==> src/rtl/package_settings.sv <==
// Shared settings for the filter bank: ADC sample width, maximum window
// exponent, peak FSM state encoding and the window-exponent clamp helper.
package package_settings;

    localparam int unsigned SIZE_ADC_DATA   = 12;
    localparam int unsigned FB_MAX_LOG2_WIN = 5;

    typedef enum logic {PK_IDLE, PK_ABOVE} pk_state_t;

    // Out-of-range window exponents saturate at the largest supported window.
    function automatic logic [2:0] clamp_log2(input logic [2:0] v, input int unsigned max_log2);
        return (32'(v) > max_log2) ? 3'(max_log2) : v;
    endfunction

endpackage

==> src/rtl/filter_bank_channel.sv <==
// One filter channel: window register, running moving sum and, when
// FILTER_BANK_PEAK_EN is defined, the peak FSM with its max register.
module filter_bank_channel
    import package_settings::*;
#(
    parameter int unsigned DATA_W       = SIZE_ADC_DATA,
    parameter int unsigned MAX_LOG2_WIN = FB_MAX_LOG2_WIN,
    parameter int unsigned OUT_W        = DATA_W + MAX_LOG2_WIN
) (
    input  logic              clk,
    input  logic              reset,
    input  logic              clear,
    input  logic              valid,
    input  logic [2:0]        cfg_log2_win,
    input  logic [DATA_W-1:0] in_data,
    input  logic [DATA_W-1:0] old_data,
    input  logic [OUT_W-1:0]  thr,
    output logic [2:0]        log2_win,
    output logic [OUT_W-1:0]  sum,
    output logic              peak_valid,
    output logic [OUT_W-1:0]  peak_data
);

    logic [OUT_W-1:0] sum_next;

    // Next sum; a clear restarts from an empty window, so the tapped sample is ignored.
    always_comb begin
        sum_next = clear ? '0 : sum;
        sum_next = sum_next + OUT_W'(in_data);
        if (!clear) begin
            sum_next = sum_next - OUT_W'(old_data);
        end
    end

    // Window register and running sum.
    always_ff @(posedge clk or negedge reset) begin
        if (!reset) begin
            log2_win <= '0;
            sum      <= '0;
        end else begin
            if (clear) begin
                log2_win <= clamp_log2(cfg_log2_win, MAX_LOG2_WIN);
            end
            if (valid) begin
                sum <= sum_next;
            end else if (clear) begin
                sum <= '0;
            end
        end
    end

`ifdef FILTER_BANK_PEAK_EN
    pk_state_t        state, state_next, state_cur;
    logic [OUT_W-1:0] max_q, max_next;
    logic             pv_next;
    logic [OUT_W-1:0] pd_next;

    // Peak decision is made on sum_next so the pulse lines up with out_valid.
    // A clear drops any pending peak and evaluates the new sample from IDLE.
    always_comb begin
        state_cur  = clear ? PK_IDLE : state;
        state_next = state_cur;
        max_next   = clear ? '0 : max_q;
        pv_next    = 1'b0;
        pd_next    = peak_data;
        if (valid) begin
            case (state_cur)
                PK_IDLE: begin
                    if (sum_next > thr) begin
                        state_next = PK_ABOVE;
                        max_next   = sum_next;
                    end
                end
                PK_ABOVE: begin
                    if (sum_next > thr) begin
                        if (sum_next > max_q) begin
                            max_next = sum_next;
                        end
                    end else begin
                        state_next = PK_IDLE;
                        pv_next    = 1'b1;
                        pd_next    = max_q;
                    end
                end
                default: state_next = PK_IDLE;
            endcase
        end
    end

    // Peak FSM state, max and output registers.
    always_ff @(posedge clk or negedge reset) begin
        if (!reset) begin
            state      <= PK_IDLE;
            max_q      <= '0;
            peak_valid <= 1'b0;
            peak_data  <= '0;
        end else begin
            state      <= state_next;
            max_q      <= max_next;
            peak_valid <= pv_next;
            peak_data  <= pd_next;
        end
    end
`else
    logic unused_thr;

    assign unused_thr = ^thr;
    assign peak_valid = 1'b0;
    assign peak_data  = '0;
`endif

endmodule

==> src/rtl/filter_bank.sv <==
// Multi-channel moving-sum filter bank sharing one delay line.
// Optional peak detection is built when FILTER_BANK_PEAK_EN is defined.
module filter_bank
    import package_settings::*;
#(
    parameter int unsigned NUM_CH       = 4,
    parameter int unsigned DATA_W       = SIZE_ADC_DATA,
    parameter int unsigned MAX_LOG2_WIN = FB_MAX_LOG2_WIN,
    parameter int unsigned OUT_W        = DATA_W + MAX_LOG2_WIN
) (
    input  logic                    clk,
    input  logic                    reset,
    input  logic                    in_valid,
    input  logic [DATA_W-1:0]       in_data,
    input  logic                    cfg_load,
    input  logic [NUM_CH*3-1:0]     cfg_log2_win,
    input  logic [OUT_W-1:0]        cfg_thr,
    output logic                    out_valid,
    output logic [NUM_CH*OUT_W-1:0] out_data,
    output logic [NUM_CH-1:0]       peak_valid,
    output logic [NUM_CH*OUT_W-1:0] peak_data
);

    localparam int unsigned DEPTH = 2 ** MAX_LOG2_WIN;

    logic [DATA_W-1:0]       line [DEPTH];
    logic [MAX_LOG2_WIN-1:0] wr_ptr;

    // Delay line write; cfg_load empties it and the same-cycle sample lands in slot 0.
    always_ff @(posedge clk or negedge reset) begin
        if (!reset) begin
            line   <= '{default: '0};
            wr_ptr <= '0;
        end else if (cfg_load) begin
            line <= '{default: '0};
            if (in_valid) begin
                line[0] <= in_data;
                wr_ptr  <= MAX_LOG2_WIN'(1);
            end else begin
                wr_ptr <= '0;
            end
        end else if (in_valid) begin
            line[wr_ptr] <= in_data;
            wr_ptr       <= wr_ptr + MAX_LOG2_WIN'(1);
        end
    end

    // Output strobe follows the sample strobe by one cycle.
    always_ff @(posedge clk or negedge reset) begin
        if (!reset) begin
            out_valid <= 1'b0;
        end else begin
            out_valid <= in_valid;
        end
    end

    for (genvar c = 0; c < NUM_CH; c++) begin : g_ch
        logic [2:0]              log2_win;
        logic [MAX_LOG2_WIN-1:0] tap;
        logic [OUT_W-1:0]        sum;
        logic                    pv;
        logic [OUT_W-1:0]        pd;

        // Full-depth window truncates to 0 and taps the slot about to be overwritten.
        assign tap = wr_ptr - MAX_LOG2_WIN'(1 << log2_win);

        filter_bank_channel #(
            .DATA_W      (DATA_W),
            .MAX_LOG2_WIN(MAX_LOG2_WIN),
            .OUT_W       (OUT_W)
        ) u_ch (
            .clk         (clk),
            .reset       (reset),
            .clear       (cfg_load),
            .valid       (in_valid),
            .cfg_log2_win(cfg_log2_win[c*3 +: 3]),
            .in_data     (in_data),
            .old_data    (line[tap]),
            .thr         (cfg_thr),
            .log2_win    (log2_win),
            .sum         (sum),
            .peak_valid  (pv),
            .peak_data   (pd)
        );

        assign out_data[c*OUT_W +: OUT_W]  = sum;
        assign peak_valid[c]               = pv;
        assign peak_data[c*OUT_W +: OUT_W] = pd;
    end

endmodule
==> config.mk <==
export PLATFORM = asap7
export DESIGN_NAME = filter_bank
export DESIGN_NICKNAME = d
export VERILOG_FILES = /design/src/rtl/package_settings.sv /design/src/rtl/filter_bank_channel.sv /design/src/rtl/filter_bank.sv
export SDC_FILE = /design/constraint.sdc
export NUM_CORES = 1
export LEC_CHECK = 0
export ABC_AREA = 1
export BUFFER_PORTS_ARGS = -buffer_cell BUFx4_ASAP7_75t_R
export CAP_MARGIN = 25
export CORE_ASPECT_RATIO = 0.9
export CORE_MARGIN = 1
export CORE_UTILIZATION = 55
export CORNER = BC
export DETAILED_ROUTE_END_ITERATION = 7
export MAX_ROUTING_LAYER = M5
export PLACE_DENSITY = 0.74
export SYNTH_ARGS = -nofsm -noshare
export SYNTH_HDL_FRONTEND = slang
export SYNTH_SLANG_ARGS = --single-unit
==> constraint.sdc <==
# times in ps, capacitances in fF
create_clock -name clk -period 610 [get_ports clk]
set_input_delay 61 -clock clk [delete_from_list [all_inputs] [get_ports clk]]
set_output_delay 61 -clock clk [all_outputs]
set_load 2 [all_outputs]
-- Word level (Yosys, flattened, before mapping)
Cells that the tools add are included.
W data, S select, Z words.
- register bits: 470
- latch bits: 0
- RAM bits: 0
- bits in read-only memories: 0
- input bits: 45
- output and inout bits: 141
- logic and storage cells: 113
- memories: 0
- $add $sub $neg: 13
- multipliers: 0
- div/mod/pow operators: 0
- magnitude comparators: 10
- equality and inequality tests: 0
- shifts and indexed selects: 4
- muxes and demuxes: 37
- bitwise gates (word level): 5
- reduce and logical (&&, ||, !) cells: 2
- operators with widths (operator ; number):
    $mux W384 ; 2
    $bwmux W384 ; 1
    $bmux W12 S5 ; 4
    $mux W17 ; 12
    $mux W12 ; 10
    $add A17 B12 Y17 ; 4
    $sub A17 B12 Y17 ; 4
    $demux W12 S5 ; 1
    $ge A6 B6 Y1 const B ; 5
    $not A5 Y6 ; 5
    $shl A1 B3 Y5 const A ; 4
    $sub A5 B5 Y5 ; 4
    $gt A3 B3 Y1 const B ; 4
    $mux W3 ; 4
    $mux W5 ; 2
    $lt A6 B1 Y1 const B ; 1
    $add A5 B1 Y5 const B ; 1
    $reduce_bool A2 Y1 ; 1
    $logic_and A1 B1 Y1 ; 1
    $mux W1 ; 1

-- Logic depth before layout (Yosys ltp)
Gate-level depths: netlist of the first run.
- word-level depth: 9
- depth in mapped cells: 27
- mapped depth without buffers: 22

-- Cells and area by module
A second synthesis of the first run with hierarchy kept.
- cell total of the unflattened synthesis: 6888
- area total of the unflattened synthesis: 842.316 um^2
- modules (own cells, without submodules) (module ; instances ; cells each ; area an instance (um^2) ; seq. area each (um^2)):
    filter_bank ; 1 ; 5088 ; 639.246 ; 147.841
    filter_bank_channel ; 4 ; 450 ; 50.768 ; 7.582

-- Worst setup path after synthesis of the first run
Ideal clock, no wire load.
- path type: flip-flop to flip-flop
- start: reg wr_ptr[0]
- end: reg g_ch[3].u_ch.sum[16]
- setup time: 15.1 ps
- data arrival time: 547.3 ps
- data required time: 594.9 ps
- path slack: 47.6 ps
- cell stages (with the launch flop): 26
- path buffers: 8
- clock period less this slack: 562.4 ps
- cell sequence: DFFASRHQNx1 -> BUFx4f -> INVx3 -> BUFx6f -> BUFx4f -> NOR2x1 -> BUFx3 -> FAx1 -> INVx1 -> BUFx2 -> BUFx2 -> BUFx2 -> BUFx3 -> OAI21x1 -> AOI21x1 -> OAI21x1 -> NAND2x1 -> NAND2x1 -> FAx1 -> INVx1 -> NAND3x1 -> AOI21x1 -> NAND3x1 -> NAND3x1 -> AND2x2 -> OAI21x1
- longest elaborated chain between the ends: 8
- RTL lines (what ; RTL line ; RTL):
    start: declaration ; filter_bank.sv:27 ; logic [MAX_LOG2_WIN-1:0] wr_ptr;
    start signal: assignment ; filter_bank.sv:44 ; wr_ptr <= wr_ptr + MAX_LOG2_WIN'(1);
    $sub A5 B5 Y5 ; filter_bank.sv:65 ; assign tap = wr_ptr - MAX_LOG2_WIN'(1 << log2_win);
    $not A5 Y6 (implied by the code) ; filter_bank.sv:78 ; .old_data (line[tap]),
    $bmux W12 S5 ; filter_bank.sv:78 ;
    $mux W12 (implied by the code) (2 in series) ; filter_bank.sv:78 ;
    $sub A17 B12 Y17 ; filter_bank_channel.sv:31 ; sum_next = sum_next - OUT_W'(old_data);
    $mux W17 ; filter_bank_channel.sv:30 ; if (!clear) begin
    $mux W17 ; filter_bank_channel.sv:44 ; if (valid) begin
    end signal: assignment ; filter_bank_channel.sv:45 ; sum <= sum_next;
    end: declaration ; filter_bank_channel.sv:19 ; output logic [OUT_W-1:0] sum,
No other way between the ends. The select of a mux whose other input is x is not followed.
A chain may end at the register's enable or synchronous reset.

-- Final worst setup path of the first run
- start: reg g_ch[0].u_ch.log2_win[0]
- end: reg g_ch[0].u_ch.sum[16]
- longest elaborated chain between the ends: 9
- RTL lines (what ; RTL line ; RTL):
    start: declaration ; filter_bank_channel.sv:18 ; output logic [2:0] log2_win,
    start signal: assignment ; filter_bank_channel.sv:42 ; log2_win <= clamp_log2(cfg_log2_win, MAX_LOG2_WIN);
    $shl A1 B3 Y5 ; filter_bank.sv:65 ;
    $sub A5 B5 Y5 ; filter_bank.sv:65 ;
    $not A5 Y6 (implied by the code) ; filter_bank.sv:78 ;
    $bmux W12 S5 ; filter_bank.sv:78 ;
    $mux W12 (implied by the code) (2 in series) ; filter_bank.sv:78 ;
    $sub A17 B12 Y17 ; filter_bank_channel.sv:31 ;
    $mux W17 ; filter_bank_channel.sv:30 ;
    $mux W17 ; filter_bank_channel.sv:44 ;
    end signal: assignment ; filter_bank_channel.sv:45 ;
    end: declaration ; filter_bank_channel.sv:19 ;
No other way between the ends. The select of a mux whose other input is x is not followed.

==> results of run 1 <==
## cells in the final DEF (no fill, tap or decap), types with 22 or more instances in the layout
master / n
NAND3x1: 87
XOR2x2: 100
INVx1: 868
NAND2x1: 920
BUFx6f: 85
TIELOx1: 72
AOI21x1: 1142
DFFASRHQNx1: 470
OA21x2: 110
AND3x1: 104
NAND2x2: 29
BUFx3: 177
TIEHIx1: 470
AO22x1: 50
BUFx4: 95
AND2x2: 75
BUFx2: 26
OAI21x1: 1265
OR3x1: 22
AOI211x1: 25
AO32x1: 338
AO21x1: 372
NOR2x1: 907
XNOR2x2: 36
BUFx16f: 27
## flip-flops by register name, indices dropped and copies added (netlist names)
register and cells:
out_valid 1, wr_ptr 5, line 384, g_ch.u_ch.log2_win 12, g_ch.u_ch.sum 68
## per-layer routing
layer | vias up | wire (um)
M1 | 25784 | -
M2 | 42557 | 8618
M3 | 9399 | 14520
M4 | 930 | 6763
M5 | 0 | 1247
M6 | 0 | 0
M7 | - | 0
## cells by family (layout without fill, tap and decap cells)
| logic type | count (synthesis) | in the layout | synth area share [%] |
|---|---|---|---|
| buf+inv | 1699 | 1314 | 11.77 |
| simple gates | 2184 | 2184 | 22.74 |
| xor+xnor | 138 | 138 | 2.508 |
| compound gates | 3309 | 3309 | 42.55 |
| fa+ha+maj | 13 | 13 | 0.2591 |
| other cells | 2 | 542 | 0.009901 |
| flops | 470 | 470 | 20.16 |
## final timing paths
check / start / end / slack, ps / depth (start not counted)
max: g_ch[0].u_ch.log2_win[0]$_DFFE_PN0P_ / g_ch[0].u_ch.sum[16]$_DFF_PN0_ / -11 / 18
max reg2reg: g_ch[0].u_ch.log2_win[0]$_DFFE_PN0P_ / g_ch[0].u_ch.sum[16]$_DFF_PN0_ / -11 / 18
max in group asynchronous: reset / line[137]$_DFFE_PN0P_ / 438 / 5
min in group asynchronous: reset / line[309]$_DFFE_PN0P_ / 23 / 4
min: in_data[6] / line[378]$_DFFE_PN0P_ / 10 / 2
min reg2reg: g_ch[0].u_ch.sum[9]$_DFF_PN0_ / g_ch[0].u_ch.sum[9]$_DFF_PN0_ / 50 / 2
## repair_timing
item / CTS / global route
hold buffers: 21 / 1
endpoints found under the setup margin: 0 / 5
hold endpoints to repair: 100 / 1
setup buffers: 0 / 1
## through the flow
stage	instance area, um2	std cells
2_1_floorplan	907.2	8355
3_3_place_gp	890.6	8247
3_5_place_dp	890.6	8247
4_1_cts	903.8	8318
5_1_grt	904.3	8321
6_report	904.3	8321
## layout make-up
type | count | share of cell area [%]
clock inverters | 12 | 0.1612
tie cells | 542 | 2.622
clock buffers | 38 | 1.129
repair buffers | 381 | 4.390
inverters | 883 | 4.310
multi-input cells | 5644 | 66.55
well taps | 351 | 1.132
flip-flops and latches | 470 | 19.70
## power groups by stage
stage | registers (mW) | clock network, mW | logic, mW
6_report | 0.887 | 0.969 | 4.90
5_1_grt | 0.890 | 0.996 | 4.95
4_1_cts | 0.887 | 0.960 | 4.76
3_5_place_dp | 0.905 | 0 | 4.74
3_3_place_gp | 0.903 | 0 | 4.70
2_1_floorplan | 0.886 | 0 | 3.92
==> run metrics, run 1 <==
Syn Std Cell Area 883.6 um2; cell mode on critical path OAI21x1; P_leak 496.9 nW; Worst-Skew Late Latency 87 ps; Worst path slowest cell DFFASRHQNx1; Worst Skew 11.84 ps; sequential share of power 13.1%; GR peak layer M2; Synth top area share 20.16%; fin crit share 101.8%; switching share of total power 58.42%; n_diodes 0; RSZ-0062 raised after global routing no; Buf+Inv Stages, Crit Path 3; M2 Usage GRT 46.31%; IO buf count 96; Critical Path Max Stage Delay 74 ps; area of the multi-input gates 601.8 um2; status finished, violations left; VDD IR max 3764 uV; DR vias 78.67k; router iterations before antenna repair 6; gr ovfl total 0; CTS tree built; fill cell count 8458; clock-pin slew on the worst setup and hold paths 15 ps; P_int 2.807 mW; failing checks slew limit, setup timing; MaxCap Viol Count 0; ys async rst share 100.0%; # nets final 8003; global-route wire length before repair 43.59 mm; Pwr Total 6.752 mW; die width 44.25 um; gpl congestion 0.7957; Critical Path RT 677 ps; final setup vio count 5; Post-DP HPWL 22.45 mm; Startpoint Class flip-flop; M4 Usage GRT 8.638%; gr usage total 26.43%; total CTS buffers 28; core area 1594 um2; drt initial violations 1967; M3 global-route usage 40.16%; Yosys warning count 1; Die Footprint 1771 um2; critical path class reg2reg; most common cell in the netlist OAI21x1; antenna violation net count after detailed routing 0; final WL 31.15 mm; CTS max path bufs 3; syn avg cell area 0.1131 um2; Final WS setup -10.85 ps; Synth area leader DFFASRHQNx1; Final Slew Violations 28; area grow syn2layout 2.342%; vias in the first global route 65.22k; combinational power share 72.5%; WP data arrival 688 ps; initial core utilization 55.43%; crit path max fanout 52; synth cell count leaders OAI21x1, AOI21x1, NAND2x1; Fin Hold WS 10.45 ps; HP Class in2reg; setup tns final -43.79 ps; vias per inst 9.454; num ports 186; fraction of layout cells with a size suffix above 1 10.33%; Psw 3.945 mW; PostCTS Resize Cnt 0; post-synthesis instance total 7815; Core Rows 140; post-place setup slack 21.92 ps; Max transition margin -5.273%; #FFs+latches synth 470; clock sink count 470; final worst path period need 620.8 ps; detailed-route wire length per cell 3.743 um; root buffer cell BUFx8; Worst setup EP type flip-flop; f_max 1.611 GHz; pin slew with the least headroom to its limit 336.9 ps; endpoints failing hold 0; Yosys cell types 38; worst path cell trace NAND3x2 > NOR2x1 > FAx1 > BUFx6f > OAI21x1 > AOI21x1 > OAI21x1 > INVx1 > NOR2x1 > OAI21x1 > NAND2x1 > NOR2x1 > AOI21x1 > INVx2 > NAND3x1 > NAND3x1 > AND2x2 > OAI21x1; sequential share of the synthesized area 20.16%; P per Cell Area 7467 nW/um2; die height 40.02 um; Top delay family on crit path simple AND/OR/NAND/NOR gates; ranking of synthesized cells by area DFFASRHQNx1, OAI21x1, AOI21x1, NAND2x1, NOR2x1; largest net degree at the start of global routing 114; drc violations 0; H-tree Lvls 1; prevailing post-synth register cell DFFASRHQNx1; register area 178.2 um2; part of the power in the clock network 14.4%; post-layout util 56.72%
Note: power is estimated with default switching activity, not from simulation.
==> run 2, diff against run 1 <==
--- a/config.mk
+++ b/config.mk
@@ -9,7 +9,7 @@
 export BUFFER_PORTS_ARGS = -buffer_cell BUFx4_ASAP7_75t_R
 export CAP_MARGIN = 25
 export CORE_ASPECT_RATIO = 0.9
-export CORE_MARGIN = 1
+export CORE_MARGIN = 2
 export CORE_UTILIZATION = 55
 export CORNER = BC
 export DETAILED_ROUTE_END_ITERATION = 7
==> run metrics, run 2 (synthesized netlist as in run 1, its figures left out) <==
fraction of layout cells with a size suffix above 1 10.25% (was 10.33%); MaxCap Viol Count 0 (unchanged); core area 1594 um2 (unchanged); die height 42.02 um (was 40.02 um); area grow syn2layout 2.304% (was 2.342%); gpl congestion 0.7740 (was 0.7957); Startpoint Class flip-flop (unchanged); endpoints failing hold 0 (unchanged); pin slew with the least headroom to its limit 351.1 ps (was 336.9 ps); critical path class reg2reg (unchanged); Worst Skew 10.75 ps (was 11.84 ps); clock sink count 470 (unchanged); worst path cell trace NAND3x2 > NOR2x1 > FAx1 > OAI21x1 > NAND2x2 > INVx3 > BUFx6f > BUFx6f > AOI21x1 > OAI21x1 > INVx1 > NOR2x1 > OAI21x1 > NAND2x1 > NAND2x1 > NOR2x1 > NAND3x1 > NAND3x1 > AND2x2 > OAI21x1 (was NAND3x2 > NOR2x1 > FAx1 > BUFx6f > OAI21x1 > AOI21x1 > OAI21x1 > INVx1 > NOR2x1 > OAI21x1 > NAND2x1 > NOR2x1 > AOI21x1 > INVx2 > NAND3x1 > NAND3x1 > AND2x2 > OAI21x1); fin crit share 98.10% (was 101.8%); num ports 186 (unchanged); top flop regs line (384), g_ch.u_ch.sum (68), g_ch.u_ch.log2_win (12) (unchanged); CTS max path bufs 3 (unchanged); WHS Path Cells 2 (unchanged); gr usage total 23.93% (was 26.43%); gr ovfl total 0 (unchanged); Pwr Total 6.738 mW (was 6.752 mW); clock-pin slew on the worst setup and hold paths 14 ps (was 15 ps); initial core utilization 55.43% (unchanged); commonest non-fill, non-tap cells in the layout OAI21x1, AOI21x1, NAND2x1 (unchanged); # nets final 7997 (was 8003); die width 46.25 um (was 44.25 um); DR vias 78.21k (was 78.67k); final WL 31.09 mm (was 31.15 mm); WP data arrival 670 ps (was 688 ps); Max transition margin -9.714% (was -5.273%); P per Cell Area 7454 nW/um2 (was 7467 nW/um2); largest net degree at the start of global routing 138 (was 114); fill cell count 8393 (was 8458); HP Class in2reg (unchanged); Final Slew Violations 20 (was 28); n_diodes 0 (unchanged); vias per inst 9.407 (was 9.454); CTS tree built (unchanged); global-route wire length before repair 43.72 mm (was 43.59 mm); max reg flops 384 (unchanged); M4 Wirelength 6.846 mm (was 6.763 mm); Worst setup EP type flip-flop (unchanged); setup tns final 0 ps (was -43.79 ps); antenna violation net count after detailed routing 0 (unchanged); Hold Path Sink line[381]$_DFFE_PN0P_ (was line[378]$_DFFE_PN0P_); Critical Path Max Stage Delay 74 ps (about the same); total CTS buffers 28 (unchanged); VDD IR max 3714 uV (was 3764 uV); WL M2 8.594 mm (was 8.618 mm); Fin Hold WS 10.05 ps (was 10.45 ps); crit path max fanout 18 (was 52); Worst-Skew Late Latency 90 ps (was 87 ps); final setup vio count 0 (was 5); IO buf count 96 (unchanged); root buffer cell BUFx8 (unchanged); Critical Path RT 682 ps (was 677 ps); Post-DP HPWL 22.44 mm (was 22.45 mm); RSZ-0062 raised after global routing no (unchanged); detailed-route wire length per cell 3.740 um (was 3.743 um); routed length on M3 14.39 mm (was 14.52 mm); Worst R2R Path Depth 20 (was 18); f_max 1.671 GHz (was 1.611 GHz); status finished, violations left (unchanged); Worst path slowest cell DFFASRHQNx1 (unchanged); P_leak 496.4 nW (was 496.9 nW); drc violations 0 (unchanged); Largest Register line (unchanged); final worst path period need 598.4 ps (was 620.8 ps); FF-to-FF setup slack 12 ps (was -11 ps); worst r2r src g_ch[0].u_ch.log2_win[0]$_DFFE_PN0P_ (unchanged); H-tree Lvls 1 (unchanged); Core Rows 140 (unchanged); commonest non-fill, non-tap cell in the layout OAI21x1 (unchanged); worst hold start in_data[9] (was in_data[6]); vias in the first global route 65.44k (was 65.22k); drt initial violations 2115 (was 1967); failing checks slew limit (was slew limit, setup timing); cell mode on critical path OAI21x1 (unchanged); Die Footprint 1944 um2 (was 1771 um2); capturing point of the worst reg2reg path g_ch[0].u_ch.sum[16]$_DFF_PN0_ (unchanged); router iterations before antenna repair 6 (unchanged)
## run 2: worst max path at each step
stage | slack (ps) | to | startpoint | cells after the start
final | 12 | g_ch[0].u_ch.sum[16]$_DFF_PN0_ | g_ch[0].u_ch.log2_win[0]$_DFFE_PN0P_ | 20
after global routing | 4 | g_ch[0].u_ch.sum[16]$_DFF_PN0_ | g_ch[0].u_ch.log2_win[0]$_DFFE_PN0P_ | 20
after CTS | 21 | g_ch[3].u_ch.sum[16]$_DFF_PN0_ | g_ch[3].u_ch.log2_win[2]$_DFFE_PN0P_ | 19
after detailed placement | 28 | g_ch[3].u_ch.sum[16]$_DFF_PN0_ | g_ch[3].u_ch.log2_win[2]$_DFFE_PN0P_ | 19
after global placement | 34 | g_ch[3].u_ch.sum[16]$_DFF_PN0_ | g_ch[3].u_ch.log2_win[2]$_DFFE_PN0P_ | 19
after floorplan | 48 | g_ch[3].u_ch.sum[16]$_DFF_PN0_ | wr_ptr[0]$_DFFE_PN0P_ | 25
## run 2: through the flow
step           area (um2)  utilization [%]  setup slack (ps)  cells
6_report            903.9            56.70             11.59   8314
5_1_grt             903.9            56.70             4.192   8314
4_1_cts             903.2            56.66             20.91   8310
3_5_place_dp        889.4            55.79             27.61   8237
3_3_place_gp        889.2            55.78             33.64   8236
2_1_floorplan       907.2                -             47.62   8355
## run 2: cell type report
cell class	instances	area [um2]	share of cell area (%)
Clock buffer	40	10.57	1.169
Tap cell	351	10.24	1.132
Clock inverter	9	1.531	0.1694
Inverter	883	38.97	4.311
Sequential cell	470	178.2	19.71
Timing Repair Buffer	375	38.93	4.307
Tie cell	542	23.71	2.623
Multi-Input combinational cell	5644	601.8	66.58
## run 2: timing repair
action / 4_1_cts / 5_1_grt
hold endpoints to repair: 112 / 7
setup buffers: 0 / 2
endpoints found under the setup margin: 0 / 4
resized for setup: 0 / 0
hold buffers: 24 / 1
## run 2: power by group
part | switching, mW | internal (mW)
registers | 0.0837 | 0.804
logic | 3.36 | 1.51
clock network | 0.477 | 0.503
## run 2: critical path, delay by kind of cell, from the launching register on
kind            cells  cell delay [ps]
fa+ha+maj           1               38
simple gates       10              232
flops               1               74
compound gates      5               77
buf+inv             4              110
## run 2: routing by layer
metal | share of wire, % | global-route usage (%)
M2 | 28 | 41.77
M3 | 46 | 36.21
M4 | 22 | 7.875
M5 | 4.1 | 4.096
M6 | 0 | -
M7 | 0 | -
==> run 3, diff against run 2 <==
--- a/config.mk
+++ b/config.mk
@@ -15,6 +15,7 @@
 export DETAILED_ROUTE_END_ITERATION = 7
 export MAX_ROUTING_LAYER = M5
 export PLACE_DENSITY = 0.74
+export SETUP_SLACK_MARGIN = 15.0
 export SYNTH_ARGS = -nofsm -noshare
 export SYNTH_HDL_FRONTEND = slang
 export SYNTH_SLANG_ARGS = --single-unit
==> run metrics, run 3 (synthesized netlist as in run 1, its figures left out) <==
crit path max fanout 22 (was 18); area grow syn2layout 2.383% (was 2.304%); max reg flops 384 (unchanged); antenna violation net count after detailed routing 0 (unchanged); largest net degree at the start of global routing 138 (unchanged); M4 Wirelength 6.871 mm (was 6.846 mm); routed length on M3 14.36 mm (was 14.39 mm); num ports 186 (unchanged); post-route cell area 904.6 um2 (was 903.9 um2); placed inst area 889.4 um2 (unchanged); critical path depth in cells 20 (unchanged); commonest non-fill, non-tap cells in the layout OAI21x1, AOI21x1, NAND2x1 (unchanged); Startpoint Class flip-flop (unchanged); core area 1594 um2 (unchanged); Final WS setup 26.57 ps (was 11.59 ps); commonest non-fill, non-tap cell in the layout OAI21x1 (unchanged); final std cells w/o fill 8322 (was 8314); # nets final 8005 (was 7997); Top delay family on crit path simple AND/OR/NAND/NOR gates (unchanged); Critical Path Max Stage Delay 49 ps (was 74 ps); IO buf count 96 (unchanged); die height 42.02 um (unchanged); clock-pin slew on the worst setup and hold paths 14 ps (about the same); WP data arrival 654 ps (was 670 ps); die width 46.25 um (unchanged); final worst path period need 583.4 ps (was 598.4 ps); WL M2 8.587 mm (was 8.594 mm); gr usage total 23.93% (unchanged); failing checks slew limit (unchanged); fill cell count 8394 (was 8393); VDD IR max 3735 uV (was 3714 uV); drc violations 0 (unchanged); Post-DP HPWL 22.44 mm (unchanged); Core Rows 140 (unchanged); HP Class in2reg (unchanged); Worst R2R Path Depth 20 (unchanged); Worst setup EP type flip-flop (unchanged); vias in the first global route 65.44k (unchanged); Critical Path RT 681 ps (was 682 ps); DR vias 78.32k (was 78.21k); fraction of layout cells with a size suffix above 1 10.34% (was 10.25%); gr ovfl total 0 (unchanged); detailed-route wire length per cell 3.734 um (was 3.740 um); P_leak 496.9 nW (was 496.4 nW); fin crit share 95.64% (was 98.10%); cell mode on critical path OAI21x1 (unchanged); root buffer cell BUFx8 (unchanged); pin slew with the least headroom to its limit 358.4 ps (was 351.1 ps); Worst Skew 10.68 ps (was 10.75 ps); Worst-Skew Late Latency 90 ps (about the same); router iterations before antenna repair 5 (was 6); PostCTS Resize Cnt 0 (unchanged); vias per inst 9.411 (was 9.407); RSZ-0062 raised after global routing no (unchanged); status finished, violations left (unchanged); n_diodes 0 (unchanged); MaxCap Viol Count 0 (unchanged); clock sink count 470 (unchanged); WHS Path Cells 2 (unchanged); Buf+Inv Stages, Crit Path 5 (was 4); Die Footprint 1944 um2 (unchanged); uppermost layer routed M5 (unchanged); post-place setup slack 27.61 ps (unchanged); Final Slew Violations 20 (unchanged); top flop regs line (384), g_ch.u_ch.sum (68), g_ch.u_ch.log2_win (12) (unchanged); CTS tree built (unchanged); setup tns final 0 ps (unchanged); gpl congestion 0.7740 (unchanged); final setup vio count 0 (unchanged); initial core utilization 55.43% (unchanged); worst path cell trace INVx3 > NOR2x1 > FAx1 > OAI21x1 > NAND2x2 > INVx3 > BUFx6f > BUFx6f > AOI21x1 > OAI21x1 > INVx1 > NOR2x1 > OAI21x1 > NAND2x1 > NAND2x1 > NOR2x1 > NAND3x1 > NAND3x1 > AND2x2 > OAI21x1 (was NAND3x2 > NOR2x1 > FAx1 > OAI21x1 > NAND2x2 > INVx3 > BUFx6f > BUFx6f > AOI21x1 > OAI21x1 > INVx1 > NOR2x1 > OAI21x1 > NAND2x1 > NAND2x1 > NOR2x1 > NAND3x1 > NAND3x1 > AND2x2 > OAI21x1); Max transition margin -11.99% (was -9.714%); global-route wire length before repair 43.72 mm (unchanged); f_max 1.714 GHz (was 1.671 GHz); critical path class reg2reg (unchanged); CTS max path bufs 3 (unchanged); endpoints failing hold 0 (unchanged); Worst path slowest cell DFFASRHQNx1 (unchanged); Largest Register line (unchanged); final WL 31.08 mm (was 31.09 mm); total CTS buffers 28 (unchanged); placed cell count 8237 (unchanged); P per Cell Area 7455 nW/um2 (was 7454 nW/um2); drt initial violations 2243 (was 2115); H-tree Lvls 1 (unchanged); Fin Hold WS 9.878 ps (was 10.05 ps)
## run 3: cell count changes in the layout (fill, tap and decap cells not counted)
cell,before,now
BUFx3,175,183
## run 3: routing by layer
metal,up-vias,track usage (%)
M7,-,-
M6,0,-
M5,0,4.096
M4,929,7.875
M3,9630,36.21
M2,41974,41.77
M1,25788,-
## run 3: cell type report
class | count | area (um2) | area share [%]
Clock buffer | 40 | 10.57 | 1.168
Clock inverter | 9 | 1.531 | 0.1692
Inverter | 883 | 38.97 | 4.308
Multi-Input combinational cell | 5644 | 601.8 | 66.53
Sequential cell | 470 | 178.2 | 19.70
Tap cell | 351 | 10.24 | 1.131
Tie cell | 542 | 23.71 | 2.621
Timing Repair Buffer | 383 | 39.63 | 4.381
## run 3: worst reg2reg max path, delay by kind of cell, from the launching register on
family / cells / stage delay (ps)
adders and majority gates: 1 / 38
AOI/OAI and AO/OA: 5 / 96
buffers and inverters: 5 / 182
DFF: 1 / 49
and+or+nand+nor: 9 / 208
## run 3: report_power, final
part	internal [mW]	total [mW]	leakage, nW	switching, mW
Combinational	1.51	4.88	438	3.36
Clock	0.503	0.982	11.2	0.479
Sequential	0.804	0.886	47.7	0.0826
Total	2.82	6.74	497	3.92
## run 3: metrics by stage
| stage | util [%] | power [mW] |
|---|---|---|
| 2_1_floorplan | - | 4.811 |
| 3_3_place_gp | 55.78 | 5.587 |
| 3_5_place_dp | 55.79 | 5.627 |
| 4_1_cts | 56.66 | 6.591 |
| 5_1_grt | 56.75 | 6.839 |
| 6_report | 56.75 | 6.744 |
## run 3: timing repair
| item | 4_1_cts | 5_1_grt |
|---|---|---|
| setup endpoints to repair | 0 | 16 |
| setup buffers | 0 | 10 |
| hold buffers | 24 | 1 |
| hold endpoints to repair | 112 | 7 |
## run 3: final timing paths
| path | from | endpoint | slack [ps] |
|---|---|---|---|
| setup / recovery | wr_ptr[0]$_DFFE_PN0P_ | g_ch[0].u_ch.sum[16]$_DFF_PN0_ | 27 |
| hold / removal | in_data[9] | line[381]$_DFFE_PN0P_ | 10 |
| setup reg to reg | wr_ptr[0]$_DFFE_PN0P_ | g_ch[0].u_ch.sum[16]$_DFF_PN0_ | 27 |
| hold reg to reg | g_ch[0].u_ch.sum[9]$_DFF_PN0_ | g_ch[0].u_ch.sum[9]$_DFF_PN0_ | 51 |
| max in group asynchronous | reset | line[159]$_DFFE_PN0P_ | 357 |
| min in group asynchronous | reset | g_ch[1].u_ch.sum[16]$_DFF_PN0_ | 10 |
